<file path="src/rtl/voice_mix_scheduler.sv">
// voice_mix_scheduler: shares one synchronous sample-table read port among
// NUM_VOICES oscillator voices once per audio frame. Each enabled voice reads
// the table at the top bits of its phase accumulator. Its sample is scaled by
// volume/2^VOLUME_BITS, added into a wide accumulator, and the accumulator is
// saturated into a SAMPLE_BITS mix word for the I2S transmitter.
// Optional feature macro: VOICE_MIX_PHASE_RESET_EN. When it is defined, a
// disabled voice has its phase cleared to 0 in its slot.
module voice_mix_scheduler #(
    parameter int NUM_VOICES  = 4,
    parameter int SAMPLE_BITS = 16,
    parameter int ADDR_BITS   = 8,
    parameter int PHASE_BITS  = 16,
    parameter int VOLUME_BITS = 4
) (
    input  logic                                mclk,
    input  logic                                rst,
    input  logic                                frame_tick,
    input  logic [NUM_VOICES-1:0]               voice_en,
    input  logic [NUM_VOICES*PHASE_BITS-1:0]    voice_step,
    input  logic [NUM_VOICES*VOLUME_BITS-1:0]   voice_volume,
    output logic                                tbl_rd,
    output logic [ADDR_BITS-1:0]                tbl_addr,
    input  logic signed [SAMPLE_BITS-1:0]       tbl_data,
    output logic signed [SAMPLE_BITS-1:0]       mix_out,
    output logic                                mix_valid,
    output logic                                busy,
    output logic                                overrun
);

    localparam int ACC_BITS  = SAMPLE_BITS + $clog2(NUM_VOICES) + 1;
    localparam int PROD_BITS = SAMPLE_BITS + VOLUME_BITS + 1;
    localparam int VIDX_BITS = (NUM_VOICES > 1) ? $clog2(NUM_VOICES) : 1;
    localparam logic [VIDX_BITS-1:0] LAST_IDX = VIDX_BITS'(NUM_VOICES - 1);
    localparam logic signed [ACC_BITS-1:0] SAT_MAX =
        {{(ACC_BITS-SAMPLE_BITS+1){1'b0}}, {(SAMPLE_BITS-1){1'b1}}};
    localparam logic signed [ACC_BITS-1:0] SAT_MIN =
        {{(ACC_BITS-SAMPLE_BITS+1){1'b1}}, {(SAMPLE_BITS-1){1'b0}}};

    typedef enum logic [1:0] {IDLE, ISSUE, ACCUM, DONE} state_t;

    state_t                        state;
    logic [VIDX_BITS-1:0]          idx;
    logic signed [ACC_BITS-1:0]    acc;
    logic [PHASE_BITS-1:0]         phase     [NUM_VOICES];

    logic [NUM_VOICES-1:0]         en_snap;
    logic [PHASE_BITS-1:0]         step_snap [NUM_VOICES];
    logic [VOLUME_BITS-1:0]        vol_snap  [NUM_VOICES];

    logic signed [PROD_BITS-1:0]   prod;
    logic signed [ACC_BITS-1:0]    contrib;
    logic signed [ACC_BITS-1:0]    acc_sum;
    logic signed [SAMPLE_BITS-1:0] mix_sat;
    logic [VIDX_BITS-1:0]          next_idx;
    logic [ADDR_BITS-1:0]          first_addr;
    logic [ADDR_BITS-1:0]          next_addr;

    // Capture the voice settings at frame start so later input changes are ignored.
    // NOTE: snapshot registers have no reset; they are always written before they are read.
    always_ff @(posedge mclk) begin
        if (state == IDLE && frame_tick) begin
            en_snap <= voice_en;
            for (int v = 0; v < NUM_VOICES; v++) begin
                step_snap[v] <= voice_step[v*PHASE_BITS +: PHASE_BITS];
                vol_snap[v]  <= voice_volume[v*VOLUME_BITS +: VOLUME_BITS];
            end
        end
    end

    // Scale the current voice's sample, and form the next read address and the saturated mix.
    // NOTE: every always_comb output is given a value on every path, so no latch is inferred.
    always_comb begin
        prod       = PROD_BITS'($signed(tbl_data)) *
                     PROD_BITS'($signed({1'b0, vol_snap[idx]}));
        contrib    = ACC_BITS'(prod >>> VOLUME_BITS);
        acc_sum    = acc + contrib;
        next_idx   = idx + VIDX_BITS'(1);
        first_addr = phase[0][PHASE_BITS-1 -: ADDR_BITS];
        next_addr  = phase[next_idx][PHASE_BITS-1 -: ADDR_BITS];
        if (acc > SAT_MAX) begin
            mix_sat = SAMPLE_BITS'(SAT_MAX);
        end else if (acc < SAT_MIN) begin
            mix_sat = SAMPLE_BITS'(SAT_MIN);
        end else begin
            mix_sat = SAMPLE_BITS'(acc);
        end
    end

    // Frame sequencer: issue a read and accumulate it for each voice, then publish the mix.
    // NOTE: all state in this block uses non-blocking assignments, so every register sees values from before the edge.
    always_ff @(posedge mclk) begin
        if (rst) begin
            state     <= IDLE;
            idx       <= '0;
            acc       <= '0;
            mix_out   <= '0;
            mix_valid <= 1'b0;
            tbl_rd    <= 1'b0;
            tbl_addr  <= '0;
            busy      <= 1'b0;
            overrun   <= 1'b0;
            // NOTE: phases are architectural state, so the whole array is cleared by reset.
            for (int v = 0; v < NUM_VOICES; v++) begin
                phase[v] <= '0;
            end
        end else begin
            mix_valid <= 1'b0;
            if (frame_tick && state != IDLE) begin
                overrun <= 1'b1;
            end
            case (state)
                IDLE: begin
                    if (frame_tick) begin
                        acc    <= '0;
                        idx    <= '0;
                        busy   <= 1'b1;
                        tbl_rd <= voice_en[0];
                        if (voice_en[0]) begin
                            tbl_addr <= first_addr;
                        end
                        state <= ISSUE;
                    end
                end
                ISSUE: begin
                    tbl_rd <= 1'b0;
                    state  <= ACCUM;
                end
                ACCUM: begin
                    if (en_snap[idx]) begin
                        acc        <= acc_sum;
                        phase[idx] <= phase[idx] + step_snap[idx];
                    end
`ifdef VOICE_MIX_PHASE_RESET_EN
                    else begin
                        phase[idx] <= '0;
                    end
`endif
                    if (idx == LAST_IDX) begin
                        state <= DONE;
                    end else begin
                        idx    <= next_idx;
                        tbl_rd <= en_snap[next_idx];
                        if (en_snap[next_idx]) begin
                            tbl_addr <= next_addr;
                        end
                        state <= ISSUE;
                    end
                end
                DONE: begin
                    mix_out   <= mix_sat;
                    mix_valid <= 1'b1;
                    busy      <= 1'b0;
                    state     <= IDLE;
                end
                default: state <= IDLE;
            endcase
        end
    end

endmodule
</file>
<file path="config.mk">
export PLATFORM = ihp-sg13g2
export DESIGN_NAME = voice_mix_scheduler
export DESIGN_NICKNAME = d
export VERILOG_FILES = /design/src/rtl/voice_mix_scheduler.sv
export SDC_FILE = /design/constraint.sdc
export NUM_CORES = 1
export LEC_CHECK = 0
export BUFFER_PORTS_ARGS = -buffer_cell sg13g2_buf_1
export CAP_MARGIN = 25
export CORE_MARGIN = 25
export CORE_UTILIZATION = 35
export DETAILED_ROUTE_END_ITERATION = 7
export PLACE_DENSITY = 0.6
export SLEW_MARGIN = 40
export SYNTH_ARGS = -nofsm -noshare
export SYNTH_HDL_FRONTEND = slang
export SYNTH_SLANG_ARGS = --single-unit
</file>
<file path="constraint.sdc">
create_clock -name mclk -period 4.6 [get_ports mclk]
set_input_delay 0.23 -clock mclk [delete_from_list [all_inputs] [get_ports mclk]]
set_output_delay 0.23 -clock mclk [all_outputs]
set_load 0.01 [all_outputs]
</file>
==> reports/results.ini <==
[hold_path]
hp-start=voice_step[3]
min_path_type=input port to register

[outcome]
status=completed

[layout]
antenna_cells=0
nets=1978
area_growth_syn_to_layout_pct=13.4
drive_gt1_frac=0.0320
layoutNonFillerInstCount=1877

[power_and_ir_drop]
ir_drop_mv=2.66
switchingPower_mw=1.31
p_int_mw=4.04
pwr-share-comb=0.233
switching_share=0.245
clkPwrFrac=0.284
seqPwrFrac=0.483
cellPowerDensity_nw_per_um2=193
leakage_nw=2690

[floorplanning]
rows=69
dieArea_um2=98800
die_w_um=314
tapCellCount=0
io_pins=131
start_util=0.356
coreArea_um2=68700
die_h_um=314

[flow_run]
drv_cap=0

[clocking]
cts_tree=done
cts.sinks=201
cts_max_path_buffers=3
numCtsBuffers=31
clk_pin_slew_ns=0.03
htreeDepth=2
cts-root-buf=buf_8
clock_latency_ns=0.30
holdBufCountCts=0

[critical_path]
critPathMaxStageDelay_ns=0.32
crit_top_cell=a221oi_1
critPathKind=register to register
critPathCaptureType=register
crit_required_ns=4.78
worstPathMaxFanout=6
start_kind=register
critPathSlowestCell=mux4_1
cp_top_family=compound AO/OA/AOI/OAI gates
worst-path-buf-inv=3
r2r_slack_ns=0.29
worst_ep_arrival_time_ns=4.49

[timing]
final_max_slew_viol_count=0
setup_tns_ns=0
fmax_ghz=0.232
drv_fanout=0
whs_ns=0.119
setup_viol=0
finalClockSkew_ns=0.0113
fin_crit_sh=0.938
worstMarginPinSlew_ns=0.483
timing.final.ws_setup_ns=0.286
final.min_clock_period_ns=4.31
slew_headroom=0.807
final_hold_viol_count=0

[synthesis]
synth_cells=1570
synth_seq_cells=201
syn_avg_cell_area_um2=15.6
synth_flop_cell=dfrbpq_1
yosys_warnings=1
synth_cell_types=38
syn_area_um2=24400
ys_seq_area_frac=0.403

[placement]
detailedPlace.worstSlack_ns=0.122
routabilityCongestion=0.515
portBuffers=130
dp_cells=1825
dpl.hpwl_um=38800

[global_routing]
track_usage=0.0627
grt_pass1_vias=11400
grt_antenna_before_repair=0
grt_pass1_wl_um=75200
grt_overflow=0
grt_max_degree=9

[route]
drc=0
post_drt_wl_per_cell_um=25.9
drt_pass1_iterations=5
viasPerCell=5.97
routed_wl_um=48700
antenna_left=0
first_iter_violations=560
dr_total_vias=11200

-- synth_stat cells (7+ instances only) --
cell / n / area, um2
a221oi_1: 26 / 377
dfrbpq_1: 201 / 9850
or2_1: 17 / 154
xnor2_1: 78 / 1130
nor2b_1: 28 / 254
and2_1: 38 / 345
o21ai_1: 152 / 1380
nor3_1: 31 / 281
and3_1: 7 / 88.9
mux2_1: 100 / 1810
a21o_1: 21 / 267
a21oi_1: 107 / 971
nand4_1: 10 / 109
buf_2: 10 / 90.7
inv_1: 53 / 288
xor2_1: 28 / 406
or3_1: 7 / 88.9
nand2_1: 204 / 1480
mux4_1: 36 / 1370
buf_1: 143 / 1040
and4_1: 8 / 116
nor2_1: 121 / 878
a22oi_1: 53 / 575
nand3_1: 30 / 272
nand2b_1: 22 / 200
-- what timing repair did --
item                                    CTS  global route
endpoints found under the setup margin    0            11
endpoints found under the hold margin     0             0
gates resized for setup                   0             9
setup buffers                             0            17
-- worst reg2reg max path, stage by stage (launching register included) --
cell and delay [ns]:
dfrbpq_2 0.24, mux4_1 0.32, buf_1 0.11, a22oi_1 0.16
or3_2 0.17, xor2_1 0.12, nand3_1 0.15, buf_1 0.10
a221oi_1 0.28, o21ai_1 0.13, a21o_1 0.14, o21ai_1 0.08
o21ai_1 0.12, a21oi_1 0.12, a221oi_1 0.12, or4_1 0.26
a221oi_1 0.24, and4_1 0.22, or3_2 0.12, a21oi_2 0.04
nor2_1 0.12, a221oi_1 0.14, nor4_2 0.19, buf_8 0.12
mux2_1 0.17, nor3_1 0.09, a221oi_1 0.06, nor2_1 0.06
-- sequential cells by signal, summed over array words and instances, names as in the netlist, 4 cells and up, named ones only --
register   count
phase         64
mix_out       16
vol_snap      16
tbl_addr       8
acc           19
en_snap        4
step_snap     64
-- path summary, 6_finish.rpt --
| check | end | cells past startpoint |
|---|---|---|
| worst max register to register | acc[18]$_SDFFE_PP0P_ | 27 |
| worst max-delay path | acc[18]$_SDFFE_PP0P_ | 27 |
| worst min-delay path | step_snap[0][3]$_DFFE_PP_ | 2 |
| worst min register to register | phase[0][7]$_SDFFCE_PN0P_ | 2 |
-- cell families after synthesis --
logic type / after synthesis / share of synthesized area
xor+xnor: 106 / 0.0630
mux: 136 / 0.130
compound gates: 363 / 0.148
buf+inv: 219 / 0.0692
flops: 201 / 0.403
other cells: 1 / 0.000297
simple gates: 544 / 0.186
-- power groups by stage --
stage          clock network [mW]  registers, mW  logic [mW]
6_report                     1.52           2.59        1.25
5_1_grt                      1.61           2.60        1.39
4_1_cts                      1.55           2.59        1.22
3_5_place_dp                    0           2.61        1.22
3_3_place_gp                    0           2.61        1.19
2_1_floorplan                   0           2.58        1.05
-- routing by layer --
metal	global-route usage	vias up	wire length [um]	part of all wire
Metal1	-	5991	-	-
Metal2	0.156	5032	26700	0.55
Metal3	0.100	181	21000	0.43
Metal4	0.000173	0	992	0.020
Metal5	0	-	0	0
-- stage by stage --
stage,power (mW),area (um2),utilization
2_1_floorplan,3.63,25900,-
3_3_place_gp,3.80,26100,0.380
3_5_place_dp,3.83,26100,0.380
4_1_cts,5.36,27500,0.401
5_1_grt,5.60,27700,0.403
6_report,5.35,27700,0.403
-- placed cells by master (no fill, tap or decap), types with 7 or more instances in the layout --
master    netlist  final
or3_1           7      7
buf_1         143    229
nor2b_1        28     28
and3_1          7      7
a22oi_1        53     53
buf_16          1     29
nand4_1        10     10
mux4_1         36     36
buf_2          10      8
dfrbpq_1      201    199
nand2b_1       22     22
tiehi           1    201
nor3_1         31     31
a21o_1         21     21
a221oi_1       26     26
nand3_1        30     30
nand2_1       204    204
a21oi_1       107    105
o21ai_1       152    152
xor2_1         28     28
mux2_1        100    100
xnor2_1        78     78
and4_1          8      8
inv_1          53     54
and2_1         38     38
or2_1          17     17
nor2_1        121    121
-- layout make-up --
| cell class | count | area (um2) |
|---|---|---|
| clock buffer | 34 | 1430 |
| clock inverter | 1 | 5.44 |
| timing repair buffer | 238 | 1760 |
| sequential | 201 | 9850 |
| tie | 201 | 1460 |
| multi-input combinational | 1149 | 12900 |
| inverter | 53 | 288 |
| fill | 4285 | 41000 |
No activity file was read; power rests on OpenSTA's default activity.
